--- src/rtl/clk_period_meter.sv ---
// clk_period_meter: measures period and high time of a slow, asynchronous
// clock-like input in clk cycles, flags lock on a stable period and flags
// overflow when the input stops toggling.
//
// state | meaning
// IDLE  | disabled; counters held at zero
// ARM   | waiting for the first rising edge of the synchronized input
// MEAS  | counting period/high time between consecutive rising edges
module clk_period_meter #(
  parameter int CNT_W       = 16,
  parameter int LOCK_N      = 4,
  parameter int SYNC_STAGES = 2
) (
  input  logic             clk,
  input  logic             reset,
  input  logic             sig_in,
  input  logic             enable,
  output logic [CNT_W-1:0] period,
  output logic [CNT_W-1:0] high_time,
  output logic             meas_valid,
  output logic             locked,
  output logic             overflow
);

  localparam int MW = $clog2(LOCK_N + 1);
  localparam logic [CNT_W-1:0] CNT_MAX  = '1;
  localparam logic [CNT_W-1:0] CNT_ONE  = CNT_W'(1);
  localparam logic [MW-1:0]    LOCK_TGT = MW'(LOCK_N);
  localparam logic [MW-1:0]    M_ONE    = MW'(1);

  typedef enum logic [1:0] {
    IDLE = 2'd0,
    ARM  = 2'd1,
    MEAS = 2'd2
  } state_t;

  state_t state, state_nxt;

  logic [SYNC_STAGES-1:0] sync_q;
  logic                   s;
  logic                   s_prev;
  logic                   rise;

  logic [CNT_W-1:0] p_cnt, p_nxt;
  logic [CNT_W-1:0] h_cnt, h_nxt;
  logic [CNT_W-1:0] period_nxt, high_nxt;
  logic             mv_nxt, locked_nxt, ovf_nxt;
  logic [MW-1:0]    match_cnt, match_nxt, match_new;

  assign s    = sync_q[SYNC_STAGES-1];
  assign rise = s & ~s_prev;

  // Synchronize sig_in and keep one cycle of history for edge detection;
  // runs regardless of enable so history is valid on re-enable.
  always_ff @(posedge clk) begin
    if (reset) begin
      sync_q <= '0;
      s_prev <= 1'b0;
    end else begin
      sync_q <= {sync_q[SYNC_STAGES-2:0], sig_in};
      s_prev <= s;
    end
  end

  // State, counters and result registers.
  always_ff @(posedge clk) begin
    if (reset) begin
      state      <= IDLE;
      p_cnt      <= '0;
      h_cnt      <= '0;
      period     <= '0;
      high_time  <= '0;
      meas_valid <= 1'b0;
      match_cnt  <= '0;
      locked     <= 1'b0;
      overflow   <= 1'b0;
    end else begin
      state      <= state_nxt;
      p_cnt      <= p_nxt;
      h_cnt      <= h_nxt;
      period     <= period_nxt;
      high_time  <= high_nxt;
      meas_valid <= mv_nxt;
      match_cnt  <= match_nxt;
      locked     <= locked_nxt;
      overflow   <= ovf_nxt;
    end
  end

  // Next-state and datapath decisions; a rise beats counter saturation.
  always_comb begin
    state_nxt  = state;
    p_nxt      = p_cnt;
    h_nxt      = h_cnt;
    period_nxt = period;
    high_nxt   = high_time;
    mv_nxt     = 1'b0;
    match_nxt  = match_cnt;
    locked_nxt = locked;
    ovf_nxt    = overflow;
    match_new  = M_ONE;

    // match_cnt == 0 marks the first result since arming
    if ((match_cnt != '0) && (p_cnt == period)) begin
      match_new = (match_cnt >= LOCK_TGT) ? LOCK_TGT : match_cnt + M_ONE;
    end

    if (!enable) begin
      state_nxt  = IDLE;
      p_nxt      = '0;
      h_nxt      = '0;
      match_nxt  = '0;
      locked_nxt = 1'b0;
      ovf_nxt    = 1'b0;
    end else begin
      case (state)
        IDLE: begin
          p_nxt     = '0;
          h_nxt     = '0;
          state_nxt = ARM;
        end
        ARM: begin
          if (rise) begin
            state_nxt = MEAS;
            p_nxt     = CNT_ONE;
            h_nxt     = CNT_ONE;
          end
        end
        MEAS: begin
          if (rise) begin
            period_nxt = p_cnt;
            high_nxt   = h_cnt;
            mv_nxt     = 1'b1;
            p_nxt      = CNT_ONE;
            h_nxt      = CNT_ONE;
            match_nxt  = match_new;
            locked_nxt = (match_new >= LOCK_TGT);
          end else if (p_cnt == CNT_MAX) begin
            ovf_nxt    = 1'b1;
            locked_nxt = 1'b0;
            match_nxt  = '0;
            p_nxt      = '0;
            h_nxt      = '0;
            state_nxt  = ARM;
          end else begin
            p_nxt = p_cnt + CNT_ONE;
            h_nxt = h_cnt + {{(CNT_W-1){1'b0}}, s};
          end
        end
        default: begin
          state_nxt = IDLE;
          p_nxt     = '0;
          h_nxt     = '0;
        end
      endcase
    end
  end

endmodule

--- config.mk ---
export PLATFORM = ihp-sg13g2
export DESIGN_NAME = clk_period_meter
export DESIGN_NICKNAME = d
export VERILOG_FILES = /design/src/rtl/clk_period_meter.sv
export SDC_FILE = /design/constraint.sdc
export NUM_CORES = 1
export LEC_CHECK = 0
export ABC_CLOCK_PERIOD_IN_PS = 2330
export BUFFER_PORTS_ARGS = -buffer_cell sg13g2_buf_2
export CORE_MARGIN = 25
export CORE_UTILIZATION = 43
export DETAILED_ROUTE_END_ITERATION = 8
export GPL_TIMING_DRIVEN = 0
export PLACE_DENSITY = 0.7
export REMOVE_ABC_BUFFERS = 1
export SKIP_LAST_GASP = 1
export SLEW_MARGIN = 20
export SYNTH_ARGS = -nofsm -noshare
export SYNTH_HDL_FRONTEND = slang
export SYNTH_SLANG_ARGS = --single-unit
--- constraint.sdc ---
create_clock -name clk -period 2.33 [get_ports clk]
set_input_delay 0.3495 -clock clk [delete_from_list [all_inputs] [get_ports clk]]
set_output_delay 0.3495 -clock clk [all_outputs]
set_load 0.03 [all_outputs]
==> results_dict.tcl, run 1 <==
set metrics [dict create \
    setup_viol_count_final 0 \
    insertion_delay_ps 340 \
    place_area_um2 7490 \
    rows 32 \
    hold_buffers 0 \
    cts_tree "built" \
    routabilityCongestion 0.461 \
    p_per_area_nw_per_um2 333 \
    power_frac_clock_pct 33.1 \
    drc 0 \
    die_area_um2 30200 \
    min_path_type "in2reg" \
    p_sw_share_pct 14.5 \
    grt_pass1_wl_um 18900 \
    clock_skew_ps 7.36 \
    rsz0062_at_grt "no" \
    dp_slack_ps 533 \
    ir_drop_mv 4.75 \
    syn-cell-area_um2 6600 \
    cp.required_ps 2530 \
    pwr-share-seq_pct 65.4 \
    nets 530 \
    yosysWarnings 1 \
    drt_iter0_drc 198 \
    max-cap-violations 0 \
    cts.clk_slew.worst_paths_ps 30 \
    avgViaCountPerCell 5.33 \
    drv_fanout 1 \
    finalHoldViolCount 0 \
    wl_per_cell_um 22.3 \
    io_buffers 38 \
    start_kind "flop" \
    crit_arrival_ps 1830 \
    cts_root_buf "buf_4" \
    vias 2827 \
    dp_hpwl_um 9040 \
    boundaryPins 39 \
    synthSimpleGateAreaFrac_pct 23.6 \
    regToRegSetupSlack_ps 710 \
    synthToLayoutAreaGrowth_pct 20.0 \
    avgSynthCellArea_um2 16.9 \
    cts_resized 0 \
    synth_seq_cells 74 \
    synth_cell_types 34 \
    core_um2 14900 \
    dp_cells 507 \
    grt-ovfl-total 0 \
    die_h_um 174 \
    holdWs_ps 162 \
    grt_usage_pct 5.45 \
    die_x_um 174 \
    p_comb_share_pct 1.6 \
    synth_xor_area_share_pct 8.80 \
    layout_min_cycle_time_ps 1620 \
    final_cells 530 \
    synth_top_cell_by_area "dfrbpq_1" \
    diodes 0 \
    internal-power_w 0.00225 \
    tap_cells 0 \
    maxSlewHeadroom_pct 82.6 \
    ff2ff_path_depth 8 \
    grt_max_degree 17 \
    r2r-start "sync_q[1]$_SDFF_PP0_" \
    cp_max_fo 8 \
    cts_max_path_buffers 2 \
    antenna_found_initial 0 \
    start_util_pct 44.2 \
    final_cell_mix "nand2_1 (79), dfrbpq_1 (74), tiehi (74)" \
    synth_compound_area_share_pct 8.91 \
    htree_levels 4 \
    ant_nets 0 \
    setup_ws_ps 708 \
    power.leakage_nw 468 \
    fill_cells 855 \
    violations "max-fanout violations" \
    syn_inst 390 \
    synth_area_leaders "dfrbpq_1 (55%), nand2_1 (8.7%), a21oi_1 (6.2%)" \
    run_status "finished, violations left" \
    drv_slew 0 \
    final.setup.tns_ps 0 \
    cts_sinks 74 \
    synthMuxAreaShare_pct 0.275 \
    power.switching_w 0.000381 \
    crit_start "sync_q[1]$_SDFF_PP0_" \
    stdcell_area_um2 7920 \
    grt_pass1_vias 2915 \
    synth_comb_area_leader "simple AND/OR/NAND/NOR gates" \
    cts_buffers 17 \
    drtPass1Iterations 4 \
    worstHoldStart "sig_in" \
    finalWirelength_um 11800 \
    end_kind "flop" \
    synth_top_area_share_pct 54.9 \
    max_freq_mhz 617 \
    drive_gt1_share_pct 11.5 \
    holdPathStages 2 \
    worstMarginPinSlew_ps 437 \
    final_common_cell "nand2_1" \
    critPathKind "reg2reg" \
    fin_crit_sh_pct 69.6 \
    synth_seq_area_share_pct 54.9 \
    cts_setup_buffers 0 \
]
## metrics by stage
step | power [W] | utilization [%]
6_report | 0.00264 | 53.1
5_1_grt | 0.00271 | 53.1
4_1_cts | 0.00266 | 53.1
3_5_place_dp | 0.00178 | 50.2
3_3_place_gp | 0.00178 | 49.1
2_1_floorplan | 0.00176 | -
## state kept, by name (all words and copies together), names as in the netlist, 2 cells and up
signal and count:
period 16, p_cnt 16, match_cnt 2, h_cnt 16
sync_q 2, state 2, high_time 16
## cell usage after synthesis
| cell | instances |
|---|---|
| buf_8 | 1 |
| inv_1 | 13 |
| nand2_1 | 79 |
| xor2_1 | 13 |
| and2_1 | 9 |
| and4_1 | 2 |
| a21o_1 | 3 |
| o21ai_1 | 8 |
| nand4_1 | 12 |
| dfrbpq_1 | 74 |
| nor3_1 | 3 |
| a21o_2 | 1 |
| nor2_1 | 32 |
| nor2b_2 | 1 |
| a22oi_1 | 1 |
| nor4_1 | 4 |
| buf_2 | 1 |
| nor4_2 | 1 |
| buf_1 | 14 |
| or3_2 | 1 |
| and3_1 | 3 |
| buf_4 | 1 |
| a221oi_1 | 3 |
| nor2b_1 | 6 |
| or2_1 | 3 |
| tiehi | 1 |
| nand2b_2 | 1 |
| nand2b_1 | 4 |
| a21oi_1 | 45 |
| nand3_1 | 15 |
| nand3b_1 | 6 |
| xnor2_1 | 27 |
| or2_2 | 1 |
| mux2_1 | 1 |
## path summary, 6_finish.rpt
path | endpoint
worst max-delay path | high_time[10]$_SDFFE_PP0P_
worst min-delay path | sync_q[0]$_SDFF_PP0_
worst min register to register | sync_q[1]$_SDFF_PP0_
worst max register to register | high_time[10]$_SDFFE_PP0P_
## per-layer routing
| metal | routed length (µm) | track usage [%] | part of all wire [%] | vias up |
|---|---|---|---|---|
| Metal5 | 0 | 0 | 0 | - |
| Metal4 | 278 | 0.0145 | 2.4 | 0 |
| Metal3 | 4930 | 8.19 | 42 | 40 |
| Metal2 | 6600 | 14.3 | 56 | 1228 |
| Metal1 | - | - | - | 1559 |
## critical path, stage by stage (launching register included)
cell and delay, ps:
dfrbpq_1 240, nor2b_1 230, buf_1 210, and2_1 150, and2_1 120, buf_1 160
buf_1 210, nand2_1 90, a21oi_1 80
## logic make-up (layout without fill, tap and decap cells)
logic type / Yosys count / after routing
AO/OA/AOI/OAI: 61 / 61
XOR/XNOR: 40 / 40
buffers and inverters: 30 / 97
flip-flops: 74 / 74
multiplexers: 1 / 1
other: 1 / 74
AND/OR/NAND/NOR: 183 / 183
## cell type report
cell class	instances	area [µm²]	area share (%)
clock buffer	17	392	4.95
multi-input combinational	285	2750	34.7
sequential	74	3630	45.8
tie	74	537	6.78
clock inverter	6	32.7	0.413
inverter	13	70.8	0.894
timing repair buffer	61	512	6.46
## power groups by stage
stage                     Combinational (W)  Sequential (W)  Clock (W)
after CTS                         0.0000398         0.00172   0.000894
after global routing              0.0000476         0.00172   0.000945
final                             0.0000415         0.00172   0.000871
after floorplan                   0.0000233         0.00174          0
after global placement            0.0000345         0.00174          0
after detailed placement          0.0000396         0.00174          0
(Power assumes the default switching activity.)
==> inputs of run 2 (changes only) <==
- ABC_CLOCK_PERIOD_IN_PS: 2330 -> 1500
- clock period: 2.33 -> 1.5 ns (I/O delays scaled with it)
==> run 2 against run 1 <==
Against the previous run: the flow still finishes with violations (max-fanout violations); critical path depth down 1; critical path type unchanged; power up 56%; highest routed layer unchanged; clock skew up 1.2 ps.
==> results_dict.tcl, run 2 (same netlist as run 1, synthesis figures left out) <==
set metrics [dict create \
    drv_fanout 1 \
    ir_drop_mv 9.59 \
    drc 0 \
    ant_nets 0 \
    power.leakage_nw 459 \
    violations "max-fanout violations" \
    tap_cells 0 \
    metal3_usage_pct 8.22 \
    cpMaxStageDelayCell "nand4_1" \
    start_kind "flop" \
    grt_max_degree 17 \
    min_path_type "in2reg" \
    vias 2913 \
    boundaryPins 39 \
    wl_metal4_um 274 \
    htree_levels 4 \
    fill_cells 848 \
    cts_max_path_buffers 2 \
    cp_num_buf_inv 2 \
    die_area_um2 30200 \
    cp_max_fo 5 \
    path_cells "nand4_1 > nor4_2 > buf_2 > buf_1 > nand3_1 > or2_1 > a21oi_1" \
    rows 32 \
    setup_viol_count_final 0 \
    p_per_area_nw_per_um2 507 \
    insertion_delay_ps 340 \
    drt_iter0_drc 206 \
    grtUsagemetal2_pct 14.3 \
    critPathKind "reg2reg" \
    core_um2 14900 \
    end_kind "flop" \
    rsz0062_at_grt "no" \
    worstMarginPinSlew_ps 322 \
    cp.required_ps 1720 \
    avgViaCountPerCell 5.35 \
    pwr-share-seq_pct 65.3 \
    final_common_cell "nand2_1" \
    fin_crit_sh_pct 92.9 \
    cts_root_buf "buf_4" \
    multi_input_area_um2 2780 \
    grt_usage_pct 5.47 \
    diodes 0 \
    crit_arrival_ps 1610 \
    drtPass1Iterations 4 \
    p_comb_share_pct 1.7 \
    grt-ovfl-total 0 \
    clock_skew_ps 8.54 \
    layout_min_cycle_time_ps 1390 \
    max_freq_mhz 718 \
    wl_per_cell_um 22.0 \
    metal4_usage_pct 0.0145 \
    nets 544 \
    die_h_um 174 \
    power_frac_clock_pct 33.1 \
    critPathTopFamily "simple AND/OR/NAND/NOR gates" \
    cts_buffers 17 \
    die_x_um 174 \
    internal-power_w 0.00350 \
    finish.utilization_pct 54.2 \
    drt-metal2-wl_um 6720 \
    hold_buffers 0 \
    routabilityCongestion 0.461 \
    dp_hpwl_um 9040 \
    drive_gt1_share_pct 14.7 \
    maxSlewHeadroom_pct 87.2 \
    power.switching_w 0.000596 \
    run_status "finished, violations left" \
    wl_metal3_um 5000 \
    start_util_pct 44.2 \
    finalWirelength_um 12000 \
    busiest_layer "Metal2" \
    grt_pass1_wl_um 18900 \
    synthToLayoutAreaGrowth_pct 22.5 \
    holdWs_ps 37.2 \
    final_cell_mix "nand2_1 (77), dfrbpq_1 (74), tiehi (74)" \
    cts_sinks 74 \
    max-cap-violations 0 \
    cts.clk_slew.worst_paths_ps 40 \
    layout.area.seq_um2 3630 \
    regToRegSetupSlack_ps 110 \
    antenna_found_initial 0 \
    drv_slew 0 \
    finalHoldViolCount 0 \
    grt_pass1_vias 2926 \
    p_sw_share_pct 14.5 \
    io_buffers 38 \
    cts_tree "built" \
    crit_path_max_incr_delay_ps 270 \
]
run 2: final cells by class:
class                   instances  share of cell area, %
multi-input cells             285                   34.3
clock buffers                  17                   4.85
inverters                      13                  0.875
clock inverters                 6                  0.404
repair buffers                 75                   8.04
tie cells                      74                   6.64
flip-flops and latches         74                   44.8
run 2: worst register-to-register path, stage delays in order (launching register included):
cell and delay, ps:
dfrbpq_1 250, nand4_1 280, nor4_2 170, buf_2 140
buf_1 120, nand3_1 120, or2_1 130, a21oi_1 70
run 2: path summary, 6_finish.rpt:
path                         startpoint                    end  depth (start not counted)
setup / recovery  p_cnt[6]$_SDFFE_PP0P_  state[0]$_SDFFE_PP0P_                          7
hold / removal                   sig_in   sync_q[0]$_SDFF_PP0_                          2
setup reg to reg  p_cnt[6]$_SDFFE_PP0P_  state[0]$_SDFFE_PP0P_                          7
hold reg to reg    sync_q[0]$_SDFF_PP0_   sync_q[1]$_SDFF_PP0_                          1
run 2: stage by stage:
stage | cell area, µm² | setup TNS, ps | cells | power (W) | setup WS, ps
floorplan | 6980 | 0 | 446 | 0.00274 | 89.2
global placement | 7320 | -18350 | 484 | 0.00276 | -438
detailed placement | 7490 | -4780 | 507 | 0.00277 | -173
CTS | 7960 | -6.03 | 533 | 0.00413 | -6.03
global route | 8080 | 0 | 544 | 0.00422 | 5.16
finish | 8080 | 0 | 544 | 0.00410 | 107
run 2: power groups by stage:
| stage | combinational [W] | clock (W) | sequential (W) |
|---|---|---|---|
| final | 0.0000677 | 0.00136 | 0.00268 |
| after global placement | 0.0000536 | 0 | 0.00270 |
| after detailed placement | 0.0000615 | 0 | 0.00270 |
| after floorplan | 0.0000362 | 0 | 0.00270 |
| after global routing | 0.0000772 | 0.00147 | 0.00267 |
| after CTS | 0.0000628 | 0.00139 | 0.00268 |
run 2: routing by layer:
metal   vias up  part of all wire, %
Metal1     1587                    -
Metal4        0                  2.3
Metal3       58                   42
Metal2     1268                   56
Metal5        -                    0
run 2: what timing repair did:
action,CTS,global route
setup endpoints to repair,48,51
endpoints found under the hold margin,0,0
setup buffers,3,11
pin swaps,1,3
gates resized for setup,8,10
==> inputs of run 3 (changes only) <==
- ABC_CLOCK_PERIOD_IN_PS: 1500 -> 1600
- PLACE_DENSITY: 0.7 -> 0.61
- clock period: 1.5 -> 1.6 ns (I/O delays scaled with it)
==> run 3 against run 2 <==
Against the previous run: the run still ends with max-fanout violations unresolved; cell count is 1.3% lower; utilization is 0.55 points lower; sequential power fell by 6%; cell area decreased by 1.0%; sequential share of layout area rose by 0.46 points; via count fell by 1.8%; maximum frequency fell by 5.5%; largest cell class unchanged; largest power group unchanged; highest routed layer unchanged.
==> results_dict.tcl, run 3 (same netlist as run 1, synthesis figures left out) <==
set metrics [dict create \
    run_status "finished, violations left" \
    violations "max-fanout violations" \
    io_buffers 38 \
    hold_buffers 0 \
    maxSlewHeadroom_pct 83.2 \
    p_per_area_nw_per_um2 481 \
    finalHoldViolCount 0 \
    final.setup.tns_ps 0 \
    cts_buffers 17 \
    grt_max_degree 17 \
    insertion_delay_ps 340 \
    end_kind "flop" \
    worstMarginPinSlew_ps 422 \
    wl_metal3_um 5040 \
    drc 0 \
    drtPass1Iterations 4 \
    htree_levels 4 \
    path_cells "nor2b_2 > nand2_2 > a21o_1 > buf_1 > nand2b_2 > buf_1 > nor2_1" \
    critPathKind "reg2reg" \
    p_comb_share_pct 1.6 \
    avgViaCountPerCell 5.33 \
    drt_iter0_drc 194 \
    grt_usage_pct 5.50 \
    tap_cells 0 \
    diodes 0 \
    drive_gt1_share_pct 13.6 \
    pwr-share-seq_pct 65.2 \
    cts_tree "built" \
    ant_nets 0 \
    crit_arrival_ps 1680 \
    final_cell_mix "nand2_1 (77), dfrbpq_1 (74), tiehi (74)" \
    fin_crit_sh_pct 92.1 \
    wl_metal4_um 315 \
    cp.required_ps 1810 \
    rsz0062_at_grt "no" \
    cpMaxStageDelayCell "dfrbpq_1" \
    rows 32 \
    grt_pass1_wl_um 18900 \
    start_kind "flop" \
    routabilityCongestion 0.462 \
    cts_max_path_buffers 2 \
    wl_per_cell_um 22.2 \
    cp_num_buf_inv 2 \
    cts_sinks 74 \
    holdWs_ps 52.9 \
    boundaryPins 39 \
    finalWirelength_um 11900 \
    core_um2 14900 \
    min_path_type "in2reg" \
    final_common_cell "nand2_1" \
    internal-power_w 0.00328 \
    max_freq_mhz 679 \
    finish.utilization_pct 53.6 \
    fill_cells 878 \
    drv_slew 0 \
    power.leakage_nw 456 \
    drt-metal2-wl_um 6570 \
    grt_pass1_vias 2910 \
    dp_hpwl_um 8930 \
    crit_path_max_incr_delay_ps 250 \
    synthToLayoutAreaGrowth_pct 21.3 \
    p_sw_share_pct 14.7 \
    ir_drop_mv 4.47 \
    layout_min_cycle_time_ps 1470 \
    die_area_um2 30200 \
    power_frac_clock_pct 33.2 \
    power.switching_w 0.000564 \
    setup_viol_count_final 0 \
    die_h_um 174 \
    max-cap-violations 0 \
    cts.clk_slew.worst_paths_ps 30 \
    cp_max_fo 8 \
    vias 2861 \
    critPathTopFamily "simple AND/OR/NAND/NOR gates" \
    die_x_um 174 \
    grt-ovfl-total 0 \
    antenna_found_initial 0 \
    crit_top_cell "buf_1" \
    start_util_pct 44.2 \
    drv_fanout 1 \
    clock_skew_ps 6.80 \
    cts_root_buf "buf_4" \
    nets 537 \
]
-- run 3: metal layers --
layer | vias up | global-route usage, % | share of wire, %
Metal1 | 1573 | - | -
Metal2 | 1242 | 14.1 | 55
Metal3 | 46 | 8.49 | 42
Metal4 | 0 | 0 | 2.6
Metal5 | - | 0 | 0
-- run 3: worst paths after layout --
check / to / slack (ps) / startpoint / cells past startpoint
min reg2reg: sync_q[1]$_SDFF_PP0_ / 260 / sync_q[0]$_SDFF_PP0_ / 1
max: h_cnt[12]$_SDFFE_PP0P_ / 130 / state[1]$_SDFFE_PP0P_ / 7
max reg2reg: h_cnt[12]$_SDFFE_PP0P_ / 130 / state[1]$_SDFFE_PP0P_ / 7
min: sync_q[0]$_SDFF_PP0_ / 50 / sig_in / 2
-- run 3: repair_timing --
| item | CTS | global route |
|---|---|---|
| endpoints found under the setup margin | 18 | 41 |
| gates resized for setup | 2 | 9 |
| setup buffers | 4 | 4 |
| pin swaps | 1 | 2 |
-- run 3: metrics by stage --
| step | std cells | area (µm²) | total power, W | worst slack [ps] |
|---|---|---|---|---|
| after global routing | 537 | 8000 | 0.00397 | 5.79 |
| after global placement | 484 | 7320 | 0.00259 | -367 |
| final | 537 | 8000 | 0.00385 | 126 |
| after CTS | 533 | 7950 | 0.00388 | 11.9 |
| after floorplan | 446 | 6980 | 0.00257 | 189 |
| after detailed placement | 506 | 7480 | 0.00259 | -183 |
-- run 3: cell type report --
cell class	instances	area (µm²)	area share [%]
clock inverters	6	32.7	0.408
clock buffers	17	392	4.90
tie cells	74	537	6.71
flip-flops and latches	74	3630	45.3
multi-input cells	285	2770	34.6
repair buffers	68	575	7.19
inverters	13	70.8	0.884
-- run 3: power groups by stage --
stage,sequential (W),combinational [W],clock (W)
4_1_cts,0.00251,0.0000588,0.00131
6_report,0.00251,0.0000616,0.00128
2_1_floorplan,0.00253,0.0000340,0
5_1_grt,0.00251,0.0000711,0.00139
3_3_place_gp,0.00254,0.0000509,0
3_5_place_dp,0.00254,0.0000580,0
